File: src/rtl/morse_pkg.sv
// Shared definitions for the Morse family: letter codes, widths, FSM states
// and the helper that expands a dot/dash description into a keying pattern.
package morse_pkg;

  localparam int LETTER_W = 5;
  localparam int LEN_W    = 5;
  localparam int MAX_LEN  = 14;

  localparam logic [LETTER_W-1:0]
    L_A = 5'd0,  L_B = 5'd1,  L_C = 5'd2,  L_D = 5'd3,  L_E = 5'd4,
    L_F = 5'd5,  L_G = 5'd6,  L_H = 5'd7,  L_I = 5'd8,  L_J = 5'd9,
    L_K = 5'd10, L_L = 5'd11, L_M = 5'd12, L_N = 5'd13, L_O = 5'd14,
    L_P = 5'd15, L_Q = 5'd16, L_R = 5'd17, L_S = 5'd18, L_T = 5'd19,
    L_U = 5'd20, L_V = 5'd21, L_W = 5'd22, L_X = 5'd23, L_Y = 5'd24,
    L_Z = 5'd25;

  typedef enum logic [1:0] {
    ST_IDLE = 2'd0,
    ST_SEND = 2'd1,
    ST_GAP  = 2'd2
  } state_t;

  // Left-aligned keying pattern plus the number of emitted units.
  typedef struct packed {
    logic [MAX_LEN-1:0] pat;
    logic [LEN_W-1:0]   len;
  } sym_t;

  // n_el elements, first element in dashes[3]; 1 = dash ("1110"), 0 = dot ("10").
  // Every element carries its own trailing one-unit gap.
  function automatic sym_t build_sym(input logic [2:0] n_el, input logic [3:0] dashes);
    sym_t               s;
    logic [MAX_LEN-1:0] p;
    logic [LEN_W-1:0]   l;
    p = '0;
    l = '0;
    for (int k = 0; k < 4; k++) begin
      if (k < int'(n_el)) begin
        if (dashes[3-k]) begin
          p = {p[MAX_LEN-5:0], 4'b1110};
          l = l + LEN_W'(4);
        end else begin
          p = {p[MAX_LEN-3:0], 2'b10};
          l = l + LEN_W'(2);
        end
      end
    end
    // Move the right-packed elements up so the first unit sits in the MSB.
    p = p << (MAX_LEN - int'(l));
    s.pat = p;
    s.len = l;
    return s;
  endfunction

endpackage

File: src/rtl/morse_encoder_seq_if.sv
// Start/busy/done handshake plus keyed output between a letter sequencer
// (master) and the encoder (slave).
interface morse_encoder_seq_if;
  import morse_pkg::*;

  logic [LETTER_W-1:0] letter;
  logic                start;
  logic                morse_code;
  logic                busy;
  logic                done;
  logic                err;

  modport master (
    output letter, start,
    input  morse_code, busy, done, err
  );

  modport slave (
    input  letter, start,
    output morse_code, busy, done, err
  );

endinterface

File: src/rtl/morse_lookup_az.sv
// Combinational A..Z table: letter code -> left-aligned keying pattern,
// unit count (including the trailing element gap) and a valid flag.
module morse_lookup_az
  import morse_pkg::*;
#(
  parameter int PAT_W = 16   // must be >= MAX_LEN
) (
  input  logic [LETTER_W-1:0] i_letter,
  output logic [PAT_W-1:0]    o_pattern,
  output logic [LEN_W-1:0]    o_len,
  output logic                o_valid
);

  sym_t w_sym;

  // Table entries are written as element count plus dash mask, read left to right.
  always_comb begin
    w_sym   = '0;
    o_valid = 1'b1;
    case (i_letter)
      L_A: w_sym = build_sym(3'd2, 4'b0100);  // .-
      L_B: w_sym = build_sym(3'd4, 4'b1000);  // -...
      L_C: w_sym = build_sym(3'd4, 4'b1010);  // -.-.
      L_D: w_sym = build_sym(3'd3, 4'b1000);  // -..
      L_E: w_sym = build_sym(3'd1, 4'b0000);  // .
      L_F: w_sym = build_sym(3'd4, 4'b0010);  // ..-.
      L_G: w_sym = build_sym(3'd3, 4'b1100);  // --.
      L_H: w_sym = build_sym(3'd4, 4'b0000);  // ....
      L_I: w_sym = build_sym(3'd2, 4'b0000);  // ..
      L_J: w_sym = build_sym(3'd4, 4'b0111);  // .---
      L_K: w_sym = build_sym(3'd3, 4'b1010);  // -.-
      L_L: w_sym = build_sym(3'd4, 4'b0100);  // .-..
      L_M: w_sym = build_sym(3'd2, 4'b1100);  // --
      L_N: w_sym = build_sym(3'd2, 4'b1000);  // -.
      L_O: w_sym = build_sym(3'd3, 4'b1110);  // ---
      L_P: w_sym = build_sym(3'd4, 4'b0110);  // .--.
      L_Q: w_sym = build_sym(3'd4, 4'b1101);  // --.-
      L_R: w_sym = build_sym(3'd3, 4'b0100);  // .-.
      L_S: w_sym = build_sym(3'd3, 4'b0000);  // ...
      L_T: w_sym = build_sym(3'd1, 4'b1000);  // -
      L_U: w_sym = build_sym(3'd3, 4'b0010);  // ..-
      L_V: w_sym = build_sym(3'd4, 4'b0001);  // ...-
      L_W: w_sym = build_sym(3'd3, 4'b0110);  // .--
      L_X: w_sym = build_sym(3'd4, 4'b1001);  // -..-
      L_Y: w_sym = build_sym(3'd4, 4'b1011);  // -.--
      L_Z: w_sym = build_sym(3'd4, 4'b1100);  // --..
      default: o_valid = 1'b0;
    endcase
  end

  // Widen to the register width, keeping the first unit in the MSB.
  assign o_pattern = PAT_W'(w_sym.pat) << (PAT_W - MAX_LEN);
  assign o_len     = w_sym.len;

endmodule

File: src/rtl/morse_encoder_seq.sv
// One-shot Morse letter encoder: keys the pattern of an accepted letter,
// appends GAP_UNITS silent units, then pulses done and returns to idle so
// a sequencer can chain letters on consecutive cycles.
module morse_encoder_seq
  import morse_pkg::*;
#(
  parameter int CLK_DIV   = 25000000,  // clocks per Morse unit, >= 1
  parameter int CNT_W     = 26,        // 2**CNT_W > CLK_DIV
  parameter int PAT_W     = 16,        // >= MAX_LEN
  parameter int GAP_UNITS = 2          // extra silent units after the pattern
) (
  input  logic                clock,
  input  logic                reset,
  morse_encoder_seq_if.slave  bus
);

  localparam int               GAP_W     = (GAP_UNITS > 1) ? $clog2(GAP_UNITS) : 1;
  localparam logic [CNT_W-1:0] TICK_LOAD = CNT_W'(CLK_DIV - 1);
  localparam logic [GAP_W-1:0] GAP_LOAD  = GAP_W'((GAP_UNITS > 0) ? GAP_UNITS - 1 : 0);
  localparam bit               HAS_GAP   = (GAP_UNITS > 0);

  state_t             r_state, w_state_next;
  logic [PAT_W-1:0]   r_pat, w_pat_next;
  logic [LEN_W-1:0]   r_left, w_left_next;          // pattern units still to finish, minus one
  logic [CNT_W-1:0]   r_tick, w_tick_next;          // clocks left in the current unit, minus one
  logic [GAP_W-1:0]   r_gap_left, w_gap_left_next;  // gap units still to finish, minus one
  logic               r_busy, w_busy_next;
  logic               r_done, w_done_next;
  logic               r_err, w_err_next;

  logic [PAT_W-1:0]   w_lk_pattern;
  logic [LEN_W-1:0]   w_lk_len;
  logic               w_lk_valid;
  logic               w_unit_end;

  morse_lookup_az #(
    .PAT_W (PAT_W)
  ) u_lookup (
    .i_letter  (bus.letter),
    .o_pattern (w_lk_pattern),
    .o_len     (w_lk_len),
    .o_valid   (w_lk_valid)
  );

  assign w_unit_end = (r_tick == '0);

  // Next-state logic: accept/reject in IDLE, unit pacing in SEND and GAP.
  always_comb begin
    w_state_next    = r_state;
    w_pat_next      = r_pat;
    w_left_next     = r_left;
    w_tick_next     = r_tick;
    w_gap_left_next = r_gap_left;
    w_done_next     = 1'b0;
    w_err_next      = 1'b0;

    case (r_state)
      ST_IDLE: begin
        if (bus.start) begin
          if (w_lk_valid) begin
            // Restart the unit counter here so the first unit is full length.
            w_state_next = ST_SEND;
            w_pat_next   = w_lk_pattern;
            w_left_next  = w_lk_len - LEN_W'(1);
            w_tick_next  = TICK_LOAD;
          end else begin
            w_err_next = 1'b1;
          end
        end
      end

      ST_SEND: begin
        if (w_unit_end) begin
          w_tick_next = TICK_LOAD;
          // Shifting on the final unit too leaves the register all-zero,
          // which is exactly the silent output wanted for the gap and idle.
          w_pat_next  = r_pat << 1;
          if (r_left == '0) begin
            if (HAS_GAP) begin
              w_state_next    = ST_GAP;
              w_gap_left_next = GAP_LOAD;
            end else begin
              w_state_next = ST_IDLE;
              w_done_next  = 1'b1;
            end
          end else begin
            w_left_next = r_left - LEN_W'(1);
          end
        end else begin
          w_tick_next = r_tick - CNT_W'(1);
        end
      end

      ST_GAP: begin
        if (w_unit_end) begin
          w_tick_next = TICK_LOAD;
          if (r_gap_left == '0) begin
            w_state_next = ST_IDLE;
            w_done_next  = 1'b1;
          end else begin
            w_gap_left_next = r_gap_left - GAP_W'(1);
          end
        end else begin
          w_tick_next = r_tick - CNT_W'(1);
        end
      end

      default: w_state_next = ST_IDLE;
    endcase

    w_busy_next = (w_state_next != ST_IDLE);
  end

  // State and output registers; reset aborts any letter without a done pulse.
  always_ff @(posedge clock) begin
    if (reset) begin
      r_state    <= ST_IDLE;
      r_pat      <= '0;
      r_left     <= '0;
      r_tick     <= '0;
      r_gap_left <= '0;
      r_busy     <= 1'b0;
      r_done     <= 1'b0;
      r_err      <= 1'b0;
    end else begin
      r_state    <= w_state_next;
      r_pat      <= w_pat_next;
      r_left     <= w_left_next;
      r_tick     <= w_tick_next;
      r_gap_left <= w_gap_left_next;
      r_busy     <= w_busy_next;
      r_done     <= w_done_next;
      r_err      <= w_err_next;
    end
  end

  assign bus.morse_code = r_pat[PAT_W-1];
  assign bus.busy       = r_busy;
  assign bus.done       = r_done;
  assign bus.err        = r_err;

endmodule

File: src/flat_wrapper.sv
// flat-port wrapper written by rule: the top's interface ports become plain ports
module morse_encoder_seq_flat import morse_pkg::*;
#(
  parameter int CLK_DIV   = 25000000,                                
  parameter int CNT_W     = 26,                             
  parameter int PAT_W     = 16,                     
  parameter int GAP_UNITS = 2                                                 
)
  (clock, reset, bus_letter, bus_start, bus_morse_code, bus_busy, bus_done, bus_err);
  morse_encoder_seq_if bus_i ();
  input  logic clock;
  input  logic reset;
  input wire logic [$bits(bus_i.letter)-1:0] bus_letter;
  input wire logic [$bits(bus_i.start)-1:0] bus_start;
  output wire logic [$bits(bus_i.morse_code)-1:0] bus_morse_code;
  output wire logic [$bits(bus_i.busy)-1:0] bus_busy;
  output wire logic [$bits(bus_i.done)-1:0] bus_done;
  output wire logic [$bits(bus_i.err)-1:0] bus_err;
  assign bus_i.letter = bus_letter;
  assign bus_i.start = bus_start;
  assign bus_morse_code = bus_i.morse_code;
  assign bus_busy = bus_i.busy;
  assign bus_done = bus_i.done;
  assign bus_err = bus_i.err;
  morse_encoder_seq #(.CLK_DIV(CLK_DIV), .CNT_W(CNT_W), .PAT_W(PAT_W), .GAP_UNITS(GAP_UNITS)) u_core (.clock(clock), .reset(reset), .bus(bus_i));
endmodule
File: config.mk
export PLATFORM = ihp-sg13g2
export DESIGN_NAME = morse_encoder_seq_flat
export DESIGN_NICKNAME = d
export VERILOG_FILES = /design/src/rtl/morse_pkg.sv /design/src/rtl/morse_encoder_seq_if.sv /design/src/rtl/morse_lookup_az.sv /design/src/rtl/morse_encoder_seq.sv /design/src/flat_wrapper.sv
export SDC_FILE = /design/constraint.sdc
export NUM_CORES = 1
export LEC_CHECK = 0
export ABC_AREA = 1
export BUFFER_PORTS_ARGS = -buffer_cell sg13g2_buf_2
export CORE_UTILIZATION = 25
export CTS_CLUSTER_DIAMETER = 120
export DETAILED_ROUTE_END_ITERATION = 10
export MAX_ROUTING_LAYER = Metal4
export PLACE_DENSITY = 0.35
export REMOVE_ABC_BUFFERS = 1
export SYNTH_ARGS = -nofsm -noshare
export SYNTH_HDL_FRONTEND = slang
export SYNTH_SLANG_ARGS = --single-unit
File: constraint.sdc
create_clock -name clock -period 2.4 [get_ports clock]
set_input_delay 0.48 -clock clock [delete_from_list [all_inputs] [get_ports clock]]
set_output_delay 0.48 -clock clock [all_outputs]
set_load 0.01 [all_outputs]
Word-level counts from Yosys, hierarchy flattened. Cells that the tools add are included. Widths: inputs -> output; s select.

Logic and storage cells: 94. Output and inout bits: 4. Input port bits: 8. Register bits: 53.

Bitwise logic cells: 4. Reductions and logical operators: 16. Multiplexer cells: 29. Add/sub/neg operators: 4. Eq/ne operators: 33.

Operators with widths (number): $pmux 19 s26 (1); $mux 26 (3); $pmux 26 s2 (1); $eq 5x5->1 const B (10); $mux 16 (3); $eq 5x4->1 const B (8); $pmux 16 s2 (1); $logic_not 26->1 (1); $reduce_or 26->1 (1); $sub 26x1->26 const B (1); $eq 5x3->1 const B (4); $mux 5 (4); $mux 2 (6); $eq 5x2->1 const B (2); $logic_not 5->1 (2); $pmux 5 s2 (1); $sub 5x1->5 const B (2); $reduce_and 4->1 (2); $reduce_bool 2->1 (4); $mux 1 (7); $ne 2x1->1 const B (3); $ne 2x2->1 const B (3); $pmux 2 s3 (1); $reduce_or 3->1 (2); other kinds (10) (13).

Depth between registers and ports, before layout. Gate-level depths: netlist of the first run.

Word-level depth: 7. Gate-level depth with buffers: 17. Mapped depth without buffers: 17.

Cells and area by module. Synthesis of the first run repeated with hierarchy kept, for this count alone.

Cells, all modules: 472. Area, all modules: 6350.3 um^2.

By module, submodules not included: morse_encoder_seq (sequential area each 2596.4 um^2, instances 1, cells an instance 364, area each 5359.7 um^2); morse_lookup_az (sequential area each 0.0 um^2, instances 1, cells an instance 108, area each 990.6 um^2).

Worst setup path after synthesis of the first run. No wires, ideal clock.

Path kind: input-to-reg. Start: input port bus_letter[4]. End: register u_core.r_pat[10]. Setup time: 127 ps. Path buffers: 2. Stages on the path: 14. Slack: 614 ps. Required time: 2273 ps. Arrival time: 1659 ps. Cell sequence: buf_4 > inv_2 > nand3_1 > nor2_1 > nor2_1 > nand3_1 > nor2_2 > nand3_1 > a21oi_1 > nor2_1 > nand2_2 > buf_4 > nand2_1 > a21oi_2.

Cells in the longest elaborated chain, start to end: 5. Elaborated cells between the ends (all ways): 34. Those cells by class: eq/ne: 26; mux: 5; reduce/logical: 3.

RTL lines: start: declaration (RTL line flat_wrapper.sv:13) `input wire logic [$bits(bus_i.letter)-1:0] bus_letter;`; $eq 5x5->1, or another cell as far along (RTL line morse_lookup_az.sv:20) `case (i_letter)`; $pmux 19 s26 or $reduce_or 26->1 (tied branches); $mux 16 or $mux 1 (tied branches) (RTL line morse_encoder_seq.sv:60, morse_lookup_az.sv:20); $mux 16 or $ne 2x2->1 (tied branches); $pmux 16 s2 or $reduce_and 4->1 (tied branches); end signal: assignment (RTL line morse_encoder_seq.sv:127) `r_pat <= w_pat_next;`; end: declaration (RTL line morse_encoder_seq.sv:23) `logic [PAT_W-1:0] r_pat, w_pat_next;`.

Several ways; a longest one is shown, not always the timed one. The select of a mux whose other input is x is not followed. A chain may end at the register's enable or synchronous reset.

Final worst setup path of the first run.
Start: input port bus_letter[3]. End: register u_core.r_pat[6].

Same word-level chain as after synthesis.

==> results of run 1 <==
-- path summary, 6_finish.rpt --
kind,start,cells past startpoint,endpoint
max reg2reg,u_core.r_tick[0]$_SDFFE_PP0P_,12,u_core.r_pat[6]$_SDFFE_PP0P_
min,u_core.r_gap_left$_SDFFE_PP0P_,1,u_core.bus.done$_SDFF_PP0_
max,bus_letter[3],14,u_core.r_pat[6]$_SDFFE_PP0P_
min reg2reg,u_core.r_gap_left$_SDFFE_PP0P_,1,u_core.bus.done$_SDFF_PP0_
-- final cells by class --
cell class,count,area [µm²],share of cell area
multi-input combinational,328,2956,0.4515
sequential,50,2449,0.3742
tie,50,362.9,0.05543
inverter,51,281.2,0.04296
timing repair buffer,32,252.2,0.03853
clock buffer,9,212.3,0.03243
clock inverter,6,32.66,0.004989
-- flip-flops by register name (all words and copies together), names as in the netlist --
name               count
u_core.bus.err         1
u_core.r_left          5
u_core.bus.busy        1
u_core.r_state         2
u_core.r_tick         26
u_core.r_pat          13
u_core.bus.done        1
u_core.r_gap_left      1
-- where the power goes --
group / total (mW) / switching (mW) / internal [mW]
Clock: 0.515 / 0.230 / 0.284
Sequential: 1.40 / 0.0624 / 1.33
Combinational: 0.717 / 0.446 / 0.272
-- through the flow --
stage                     total power [mW]  area [µm²]  hold WS (ns)  setup slack, ns
final                                2.629        6546        0.2759           0.3394
after global routing                 2.802        6546        0.2894          0.05021
after CTS                            2.674        6546        0.2832           0.2924
after detailed placement             2.140        6301        0.2715           0.1577
after global placement               2.147        6301        0.2711           0.1887
after floorplan                      1.917        6049        0.2502           0.5526
-- cells by family (layout without fill, tap and decap cells) --
family,Yosys count,count (layout),synth area share
buffers and inverters,63,98,0.07360
XOR/XNOR,8,8,0.01988
flip-flops,50,50,0.4193
other,1,50,0.001242
AND/OR/NAND/NOR,237,237,0.3457
AO/OA/AOI/OAI,83,83,0.1404
-- cells in the final DEF (no fill, tap or decap) --
cell type,instances
xor2_1,4
nand2b_1,10
buf_8,9
nand4_1,6
nand2_2,7
a21oi_2,10
or4_1,1
buf_2,11
dfrbpq_1,50
nor2b_2,5
nor3_1,17
nand3_1,27
tiehi,50
nor2_2,4
o21ai_1,22
nand2_1,77
nor2b_1,9
and2_1,1
inv_2,2
a21oi_1,46
a22oi_1,4
nor3_2,2
buf_1,21
nand2b_2,8
nor4_1,3
nor2_1,60
inv_1,55
a221oi_1,1
xnor2_1,4
-- per-layer routing --
layer | GRT usage | wire length, µm
Metal2 | 0.1175 | 6645
Metal4 | 0 | 167
Metal5 | - | 0
Metal3 | 0.07622 | 5175
==> key figures, run 1 <==
Outcome
  • Run status: complete, no violations

Synthesis
  • Synth Cell Area: 5842 µm²
  • Mean Syn Cell Area: 13.22 µm²
  • Largest cells by area after synthesis: dfrbpq_1 42%, nand2_1 9.6%, nor2_1 7.5%
  • Post-synth top area cell: dfrbpq_1
  • Synthesis Warnings: 1
  • Synth cell types: 29
  • Post-synthesis sequential area ratio: 0.4193
  • Most frequent cells after synthesis: 77 x nand2_1, 60 x nor2_1, 50 x dfrbpq_1
  • Commonest register cell after synthesis: dfrbpq_1
  • Top-count cell post-synth: nand2_1
  • Post-synth top area share: 0.4193
  • Flops & latches, synth: 50
  • Synth Instances: 442

Global route
  • Initial antenna violation count: 0
  • Vias in the first global route: slightly below 3k
  • Total grt overflow: 0
  • First-pass GRT wire length: 18.93 mm
  • Largest net degree at the start of global routing: 9
  • Gr usage total: 0.06565

Floorplanning
  • Die extent in x: 187.9 µm
  • TAP cells: 0
  • Height of the die: 187.9 µm
  • Full die area: 35300 µm²
  • # IOs: 12
  • # rows: 40
  • Core footprint: approximately 23000 µm²
  • Initial Util: 0.2539

Routing
  • Routed len/inst: 22.79 µm
  • DRT iter0 DRCs: 109
  • Routed Antenna Nets: 0
  • Via count: 2949
  • Total wire length: between 10 and 15 mm
  • DRC: 0
  • Pre-Repair DR Iteration Count: 4
  • Vias/cell: ~5.6

Layout
  • Util after Layout: 0.2845
  • Antenna diodes: 0
  • Fin cells: 526
  • Fillers: 1646
  • Final #Nets: 530
  • Synthesis-to-layout area growth: 12.05%
  • Share of cells above drive strength 1: 0.1103

Placed design
  • Final Wtd Congestion: 0.5717
  • Placed insts: 511
  • Post-DP HPWL: ~9.4 mm
  • Port bufs: 11

Clock network
  • CTS Buf Count: 9
  • H-tree levels: 3
  • Insertion delay to the later sink of the worst-skew pair: 0.18 ns
  • CTS clock-pin slew for the worst setup and hold paths: about 0.03 ns
  • CTS resizes: 0
  • Post-CTS Setup Bufs: 0
  • Hold Buf Count CTS: 0
  • CTS sink cnt: 50
  • CTS tree: done
  • Clk buf depth: 2
  • CTS Root Buffer Type: buf_8

Worst setup path
  • Reg2reg setup slack: 0.34 ns
  • Top cell family by delay on the critical path: simple AND/OR/NAND/NOR gates
  • CP max stage cell: buf_1
  • CP arrival: 2.11 ns
  • Crit start category: input port
  • Critical path data required time: approximately 2.5 ns
  • CP max stage delay: ~0.22 ns
  • Crit path capture type: flop
  • CP Class: in -> reg
  • CP cell instances: buf_2, inv_1, nand2_1, nor2_1, nand3_1, nand3_1, nor2_2, nand3_1, a21oi_1, nor2_1, nor2b_2, buf_1, nand2b_2, a21oi_2
  • Max FO, Critical Path: 6
  • Buf/Inv on CP: 3
  • Critical path's most frequent cell: nand3_1

STA
  • Setup violations, final: 0
  • Final Slew Violations: 0
  • Hold Fails Final Rpt: 0
  • Max-fanout violation count: 0
  • Final period util: 0.8586
  • Worst-Margin Slew: 0.2443 ns
  • Post-Route Skew: just under 0.006 ns
  • RSZ-0062 raised after global routing: no
  • Achievable Freq: 485.3 MHz
  • Setup TNS: 0 ns
  • Final min period: 2.061 ns
  • Slew HR: 0.9026

Pwr
  • VDD IR-drop max: 0.003489 V
  • Pwr/cell area: between 400 and 500 nW/µm²
  • Lkg Pwr: 1033 nW

Min path
  • Worst hold path class: reg -> reg

Job
  • Max Cap Viol: 0
No activity file was read; power rests on OpenSTA's default activity.
==> inputs of run 2 (changes only) <==
--- a/config.mk
+++ b/config.mk
@@ -5,7 +5,6 @@
 export SDC_FILE = /design/constraint.sdc
 export NUM_CORES = 1
 export LEC_CHECK = 0
-export ABC_AREA = 1
 export BUFFER_PORTS_ARGS = -buffer_cell sg13g2_buf_2
 export CORE_UTILIZATION = 25
 export CTS_CLUSTER_DIAMETER = 120
==> key figures, run 2 <==
Outcome
  • Run status: complete, no violations (unchanged)

Global route
  • Total grt overflow: 0 (unchanged)
  • Gr usage total: 0.07247 (was 0.06565)
  • Vias in the first global route: 3462 (was 2964)
  • Largest net degree at the start of global routing: 9 (unchanged)
  • First-pass GRT wire length: 21.89 mm (was 18.93 mm)
  • Initial antenna violation count: 0 (unchanged)

Synthesis
  • Top-count cell post-synth: a21oi_1 (was nand2_1)
  • Most frequent cells after synthesis: 51 x a21oi_1, 50 x dfrbpq_1, 43 x o21ai_1 (was 77 x nand2_1, 60 x nor2_1, 50 x dfrbpq_1)
  • Synth Instances: 444 (was 442)
  • Commonest register cell after synthesis: dfrbpq_1 (unchanged)
  • Mean Syn Cell Area: 13.83 µm² (was 13.22 µm²)
  • Post-synthesis sequential area ratio: 0.3990 (was 0.4193)
  • Synthesis Warnings: 1 (unchanged)
  • Flops & latches, synth: 50 (unchanged)
  • Synth Cell Area: 6140 µm² (was 5842 µm²)
  • Post-synth top area cell: dfrbpq_1 (unchanged)
  • Largest cells by area after synthesis: dfrbpq_1 40%, a21oi_1 7.5%, o21ai_1 6.4% (was dfrbpq_1 42%, nand2_1 9.6%, nor2_1 7.5%)
  • Synth cell types: 32 (was 29)
  • Post-synth top area share: 0.3990 (was 0.4193)

STA
  • Achievable Freq: 555.5 MHz (was 485.3 MHz)
  • Slew HR: 0.8030 (was 0.9026)
  • Max-fanout violation count: 0 (unchanged)
  • Final period util: 0.7501 (was 0.8586)
  • Setup TNS: 0 ns (unchanged)
  • Setup violations, final: 0 (unchanged)
  • Worst-Margin Slew: 0.4940 ns (was 0.2443 ns)
  • Final Slew Violations: 0 (unchanged)
  • Post-Route Skew: 0.004784 ns (was 0.005927 ns)
  • Final min period: 1.800 ns (was 2.061 ns)
  • Hold Fails Final Rpt: 0 (unchanged)
  • RSZ-0062 raised after global routing: no (unchanged)

Clock network
  • Hold Buf Count CTS: 0 (unchanged)
  • Insertion delay to the later sink of the worst-skew pair: 0.18 ns (about the same)
  • CTS resizes: 0 (unchanged)
  • CTS Buf Count: 9 (unchanged)
  • CTS tree: done (unchanged)
  • CTS sink cnt: 50 (unchanged)
  • Post-CTS Setup Bufs: 0 (unchanged)
  • H-tree levels: 3 (unchanged)
  • CTS Root Buffer Type: buf_8 (unchanged)
  • Clk buf depth: 2 (unchanged)
  • CTS clock-pin slew for the worst setup and hold paths: 0.03 ns (about the same)

Worst setup path
  • CP arrival: 1.85 ns (was 2.11 ns)
  • Critical path data required time: 2.45 ns (about the same)
  • Crit path capture type: flop (unchanged)
  • CP max stage delay: 0.32 ns (was 0.22 ns)
  • CP max stage cell: or3_1 (was buf_1)
  • Top cell family by delay on the critical path: simple AND/OR/NAND/NOR gates (unchanged)
  • CP cell instances: nor4_2, nand4_1, or3_1, a21oi_2, buf_1, nand3_1, a21oi_2 (was buf_2, inv_1, nand2_1, nor2_1, nand3_1, nand3_1, nor2_2, nand3_1, a21oi_1, nor2_1, nor2b_2, buf_1, nand2b_2, a21oi_2)
  • CP Class: reg -> reg (was in -> reg)
  • Buf/Inv on CP: 1 (was 3)
  • Critical path's most frequent cell: a21oi_2 (was nand3_1)
  • Max FO, Critical Path: 8 (was 6)
  • Crit start category: flop (was input port)
  • Reg2reg setup slack: 0.60 ns (was 0.34 ns)

Pwr
  • Clock power share: 0.247 (was 0.196)
  • Lkg Pwr: 1098 nW (was 1033 nW)
  • Switch share: 0.2289 (was 0.2808)
  • Reg power frac: 0.596 (was 0.531)
  • Int Pwr: 1.616 mW (was 1.890 mW)
  • Psw: 0.4802 mW (was 0.7384 mW)
  • VDD IR-drop max: 0.005980 V (was 0.003489 V)
  • Comb pwr share: 0.158 (was 0.273)
  • Pwr/cell area: 309.3 nW/µm² (was 401.7 nW/µm²)

Floorplanning
  • # IOs: 12 (unchanged)
  • Initial Util: 0.2540 (was 0.2539)
  • # rows: 41 (was 40)
  • Core footprint: 24180 µm² (was 23010 µm²)
  • TAP cells: 0 (unchanged)
  • Height of the die: 191.7 µm (was 187.9 µm)
  • Full die area: 36750 µm² (was 35300 µm²)
  • Die extent in x: 191.7 µm (was 187.9 µm)

Placed design
  • Placed insts: 503 (was 511)
  • Port bufs: 11 (unchanged)
  • Post-DP HPWL: 10.38 mm (was 9.424 mm)
  • Final Wtd Congestion: 0.5653 (was 0.5717)

Layout
  • Most frequent cells in the layout: 51 x a21oi_1, 50 x dfrbpq_1, 50 x tiehi (was 77 x nand2_1, 60 x nor2_1, 55 x inv_1)
  • Commonest non-fill, non-tap cell in the layout: a21oi_1 (was nand2_1)
  • Fillers: 1713 (was 1646)
  • Fin cells: 518 (was 526)
  • Synthesis-to-layout area growth: 10.43% (was 12.05%)
  • Most flops, register: u_core.r_tick (unchanged)
  • Share of cells above drive strength 1: 0.06564 (was 0.1103)
  • Top flop regs: u_core.r_tick x26, u_core.r_pat x13, u_core.r_left x5 (unchanged)
  • Antenna diodes: 0 (unchanged)
  • Max reg flops: 26 (unchanged)
  • Final #Nets: 522 (was 530)

Routing
  • Vias/cell: 6.197 (was 5.606)
  • Via count: 3210 (was 2949)
  • Pre-Repair DR Iteration Count: 4 (unchanged)
  • DRT iter0 DRCs: 194 (was 109)
  • Routed len/inst: 26.08 µm (was 22.79 µm)
  • Total wire length: 13.51 mm (was 11.99 mm)
  • DRC: 0 (unchanged)
  • Routed Antenna Nets: 0 (unchanged)

Min path
  • Worst hold path class: reg -> reg (unchanged)

Job
  • Max Cap Viol: 0 (unchanged)
## run 2: changes by cell type in the layout (fill, tap and decap cells not counted), sizes merged, moves of 17 or more
cell   delta
buf      +17
inv      -37
nand2    -44
nor2     -23
o21ai    +21
## run 2: power by group through the flow
stage	Combinational, mW	Clock [mW]	Sequential (mW)
5_1_grt	0.378	0.569	1.26
3_3_place_gp	0.336	0	1.26
4_1_cts	0.333	0.542	1.25
2_1_floorplan	0.216	0	1.25
6_report	0.331	0.517	1.25
3_5_place_dp	0.332	0	1.26
## run 2: logic make-up after synthesis
| kind of cell | share of synthesized area |
|---|---|
| AO/OA/AOI/OAI | 0.2006 |
| XOR/XNOR | 0.01419 |
| buffers and inverters | 0.06709 |
| flip-flops | 0.3990 |
| multiplexers | 0.002955 |
| other | 0.001182 |
| AND/OR/NAND/NOR | 0.3150 |
## run 2: path summary, 6_finish.rpt
| check | cells past startpoint | endpoint | startpoint |
|---|---|---|---|
| worst max-delay path | 7 | u_core.r_pat[10]$_SDFFE_PP0P_ | u_core.r_tick[19]$_SDFFE_PP0P_ |
| worst max register to register | 7 | u_core.r_pat[10]$_SDFFE_PP0P_ | u_core.r_tick[19]$_SDFFE_PP0P_ |
| worst min register to register | 2 | u_core.r_pat[15]$_SDFFE_PP0P_ | u_core.r_pat[15]$_SDFFE_PP0P_ |
| worst min-delay path | 2 | u_core.r_pat[15]$_SDFFE_PP0P_ | u_core.r_pat[15]$_SDFFE_PP0P_ |
## run 2: final cells by class
type                       instances  area (µm²)  area share
clock buffer                       9       212.3     0.03131
clock inverter                     6       32.66    0.004817
inverter                          14       76.20     0.01124
multi-input combinational        340        3271      0.4825
sequential                        50        2449      0.3613
tie                               50       362.9     0.05352
timing repair buffer              49       375.6     0.05539
## run 2: worst min-delay path, cell delays in order (launching register included)
cell,delay (ns)
dfrbpq_1,0.18
nand2_1,0.03
a21oi_1,0.05
## run 2: per-layer routing
layer | wire [µm] | GRT usage | vias up
Metal3 | 6873 | 0.09532 | 40
Metal5 | 0 | - | -
Metal1 | - | - | 1690
Metal4 | 178 | 0 | 0
Metal2 | 6458 | 0.1156 | 1480
## run 2: through the flow
| stage | utilization | cell area [µm²] | power [mW] | setup WS, ns | hold WS (ns) |
|---|---|---|---|---|---|
| after detailed placement | 0.2703 | 6535 | 1.592 | 0.5154 | 0.2909 |
| final | 0.2805 | 6780 | 2.097 | 0.5998 | 0.2970 |
| after CTS | 0.2805 | 6780 | 2.124 | 0.5511 | 0.3005 |
| after global placement | 0.2703 | 6535 | 1.597 | 0.4912 | 0.2903 |
| after floorplan | - | 6160 | 1.467 | 0.6787 | 0.2661 |
| after global routing | 0.2805 | 6780 | 2.202 | 0.3682 | 0.3134 |
==> inputs of run 3 (changes only) <==
==> constraint.sdc (replaced) <==
create_clock -name clock -period 1.85 [get_ports clock]
set_input_delay 0.37 -clock clock [delete_from_list [all_inputs] [get_ports clock]]
set_output_delay 0.37 -clock clock [all_outputs]
set_load 0.01 [all_outputs]
==> key figures, run 3 (synthesis gave the netlist of run 2 again) <==
Routing
  • Routed Antenna Nets: 0 (unchanged)
  • DRC: 0 (unchanged)
  • Via count: 3233 (was 3210)
  • Routed wl Metal3: 7.057 mm (was 6.873 mm)
  • Vias/cell: 6.054 (was 6.197)
  • Routed length on Metal2: 6.646 mm (was 6.458 mm)
  • Total wire length: 13.89 mm (was 13.51 mm)
  • DR WL Metal4: 189 µm (was 178 µm)
  • Pre-Repair DR Iteration Count: 4 (unchanged)
  • DRT iter0 DRCs: 145 (was 194)
  • Routed len/inst: 26.02 µm (was 26.08 µm)

Floorplanning
  • TAP cells: 0 (unchanged)
  • # IOs: 12 (unchanged)
  • Initial Util: 0.2540 (unchanged)
  • Height of the die: 191.7 µm (unchanged)
  • # rows: 41 (unchanged)
  • Core footprint: 24180 µm² (unchanged)
  • Full die area: 36750 µm² (unchanged)
  • Die extent in x: 191.7 µm (unchanged)

Worst setup path
  • CP arrival: 1.73 ns (was 1.85 ns)
  • Reg2Reg Depth: 8 (was 7)
  • CP Class: reg -> reg (unchanged)
  • Critical path data required time: 1.91 ns (was 2.45 ns)
  • R2R Path End: u_core.r_tick[12]$_SDFFE_PP0P_ (was u_core.r_pat[10]$_SDFFE_PP0P_)
  • Worst reg2reg startpoint: u_core.r_tick[0]$_SDFFE_PP0P_ (was u_core.r_tick[19]$_SDFFE_PP0P_)
  • Crit path capture type: flop (unchanged)
  • Crit start category: flop (unchanged)
  • Max FO, Critical Path: 6 (was 8)
  • Reg2reg setup slack: 0.17 ns (was 0.60 ns)

Layout
  • Antenna diodes: 0 (unchanged)
  • Multi-input logic area: 3271 µm² (unchanged)
  • Max reg flops: 26 (unchanged)
  • Util after Layout: 0.2856 (was 0.2805)
  • Most flops, register: u_core.r_tick (unchanged)
  • Top flop regs: u_core.r_tick x26, u_core.r_pat x13, u_core.r_left x5 (unchanged)
  • Final design area excluding fillers: 6906 µm² (was 6780 µm²)
  • Commonest non-fill, non-tap cell in the layout: a21oi_1 (unchanged)
  • Fillers: 1707 (was 1713)
  • Share of cells above drive strength 1: 0.07303 (was 0.06564)
  • Fin cells: 534 (was 518)
  • Storage element area: 2449 µm² (unchanged)
  • Synthesis-to-layout area growth: 12.47% (was 10.43%)
  • Final #Nets: 538 (was 522)
  • Most frequent cells in the layout: 51 x a21oi_1, 50 x dfrbpq_1, 50 x tiehi (unchanged)

Clock network
  • Insertion delay to the later sink of the worst-skew pair: 0.18 ns (about the same)
  • Clk buf depth: 2 (unchanged)
  • CTS Root Buffer Type: buf_8 (unchanged)
  • CTS tree: done (unchanged)
  • CTS sink cnt: 50 (unchanged)
  • H-tree levels: 3 (unchanged)
  • CTS clock-pin slew for the worst setup and hold paths: 0.03 ns (about the same)
  • CTS Buf Count: 9 (unchanged)
  • CTS resizes: 0 (unchanged)
  • Hold Buf Count CTS: 0 (unchanged)

Placed design
  • Port bufs: 11 (unchanged)
  • Final Wtd Congestion: 0.5333 (was 0.5653)
  • Placed inst area: 6637 µm² (was 6535 µm²)
  • Post-DP HPWL: 10.55 mm (was 10.38 mm)
  • Placed insts: 516 (was 503)

STA
  • Achievable Freq: 596.4 MHz (was 555.5 MHz)
  • Post-Route Skew: 0.006603 ns (was 0.004784 ns)
  • Final Slew Violations: 0 (unchanged)
  • Worst-Margin Slew: 0.3738 ns (was 0.4940 ns)
  • Max-fanout violation count: 0 (unchanged)
  • RSZ-0062 raised after global routing: no (unchanged)
  • Slew HR: 0.8509 (was 0.8030)
  • Setup TNS: 0 ns (unchanged)
  • Final period util: 0.9064 (was 0.7501)
  • Hold Fails Final Rpt: 0 (unchanged)
  • Final min period: 1.677 ns (was 1.800 ns)
  • WHS: 0.2949 ns (was 0.2970 ns)
  • Setup violations, final: 0 (unchanged)

Pwr
  • Lkg Pwr: 1090 nW (was 1098 nW)
  • Pwr/cell area: 397.0 nW/µm² (was 309.3 nW/µm²)
  • VDD IR-drop max: 0.005023 V (was 0.005980 V)

Min path
  • WHS Path Cells: 2 (unchanged)
  • Worst hold path class: reg -> reg (unchanged)
  • Worst hold endpoint: u_core.r_pat[15]$_SDFFE_PP0P_ (unchanged)
  • Hold_sp: u_core.r_pat[15]$_SDFFE_PP0P_ (unchanged)

Global route
  • Vias in the first global route: 3531 (was 3462)
  • Gr usage total: 0.07413 (was 0.07247)
  • Largest net degree at the start of global routing: 9 (unchanged)
  • Initial antenna violation count: 0 (unchanged)
  • Total grt overflow: 0 (unchanged)
  • First-pass GRT wire length: 22.29 mm (was 21.89 mm)

Outcome
  • Run status: complete, no violations (unchanged)

Job
  • Max Cap Viol: 0 (unchanged)
==> run 3: changes by cell type in the layout (fill, tap and decap cells not counted) <==
cell | before | now
buf_1 | 38 | 49
buf_2 | 11 | 16
==> run 3: cell type report <==
class / count / area share
clock buffer: 9 / 0.03074
inverter: 14 / 0.01104
sequential: 50 / 0.3547
tie: 50 / 0.05255
clock inverter: 6 / 0.004729
multi-input combinational: 340 / 0.4737
timing repair buffer: 65 / 0.07252
==> run 3: worst max-delay path by stage <==
stage	cells past startpoint	slack, ns	from	end
floorplan	6	0.13	u_core.r_tick[0]$_SDFFE_PP0P_	u_core.r_pat[12]$_SDFFE_PP0P_
global placement	7	0.10	u_core.r_tick[0]$_SDFFE_PP0P_	u_core.r_left[1]$_SDFFE_PP0P_
detailed placement	10	0.14	bus_letter[4]	u_core.r_pat[9]$_SDFFE_PP0P_
CTS	7	0.15	u_core.r_tick[0]$_SDFFE_PP0P_	u_core.r_left[1]$_SDFFE_PP0P_
global route	8	0.02	u_core.r_tick[0]$_SDFFE_PP0P_	u_core.r_tick[12]$_SDFFE_PP0P_
finish	8	0.17	u_core.r_tick[0]$_SDFFE_PP0P_	u_core.r_tick[12]$_SDFFE_PP0P_
==> run 3: critical path: stages (launching register included) <==
cell      delay [ns]
dfrbpq_1        0.22
nor4_1          0.32
nand3_1         0.19
buf_1           0.17
buf_1           0.14
nand2b_1        0.13
or4_1           0.20
a221oi_1        0.13
nor2_1          0.05
==> run 3: stage by stage <==
| step | worst slack (ns) | power [mW] |
|---|---|---|
| floorplan | 0.1287 | 1.903 |
| global placement | 0.1034 | 2.085 |
| detailed placement | 0.1445 | 2.078 |
| CTS | 0.1504 | 2.774 |
| global route | 0.01685 | 2.883 |
| finish | 0.1731 | 2.742 |
==> run 3: repair_timing <==
item	in CTS	in global routing
hold endpoints to repair	0	0
setup endpoints to repair	0	3
setup buffers	0	3
==> run 3: where the power goes <==
group / switching [mW] / internal [mW]
clock network: 0.308 / 0.368
logic: 0.278 / 0.166
registers: 0.0487 / 1.57
==> run 3: layer usage <==
layer | global-route usage | up-vias | share of wire
Metal5 | - | - | 0
Metal4 | 0 | 0 | 0.014
Metal3 | 0.09816 | 29 | 0.51
Metal2 | 0.1174 | 1485 | 0.48
Metal1 | - | 1719 | -
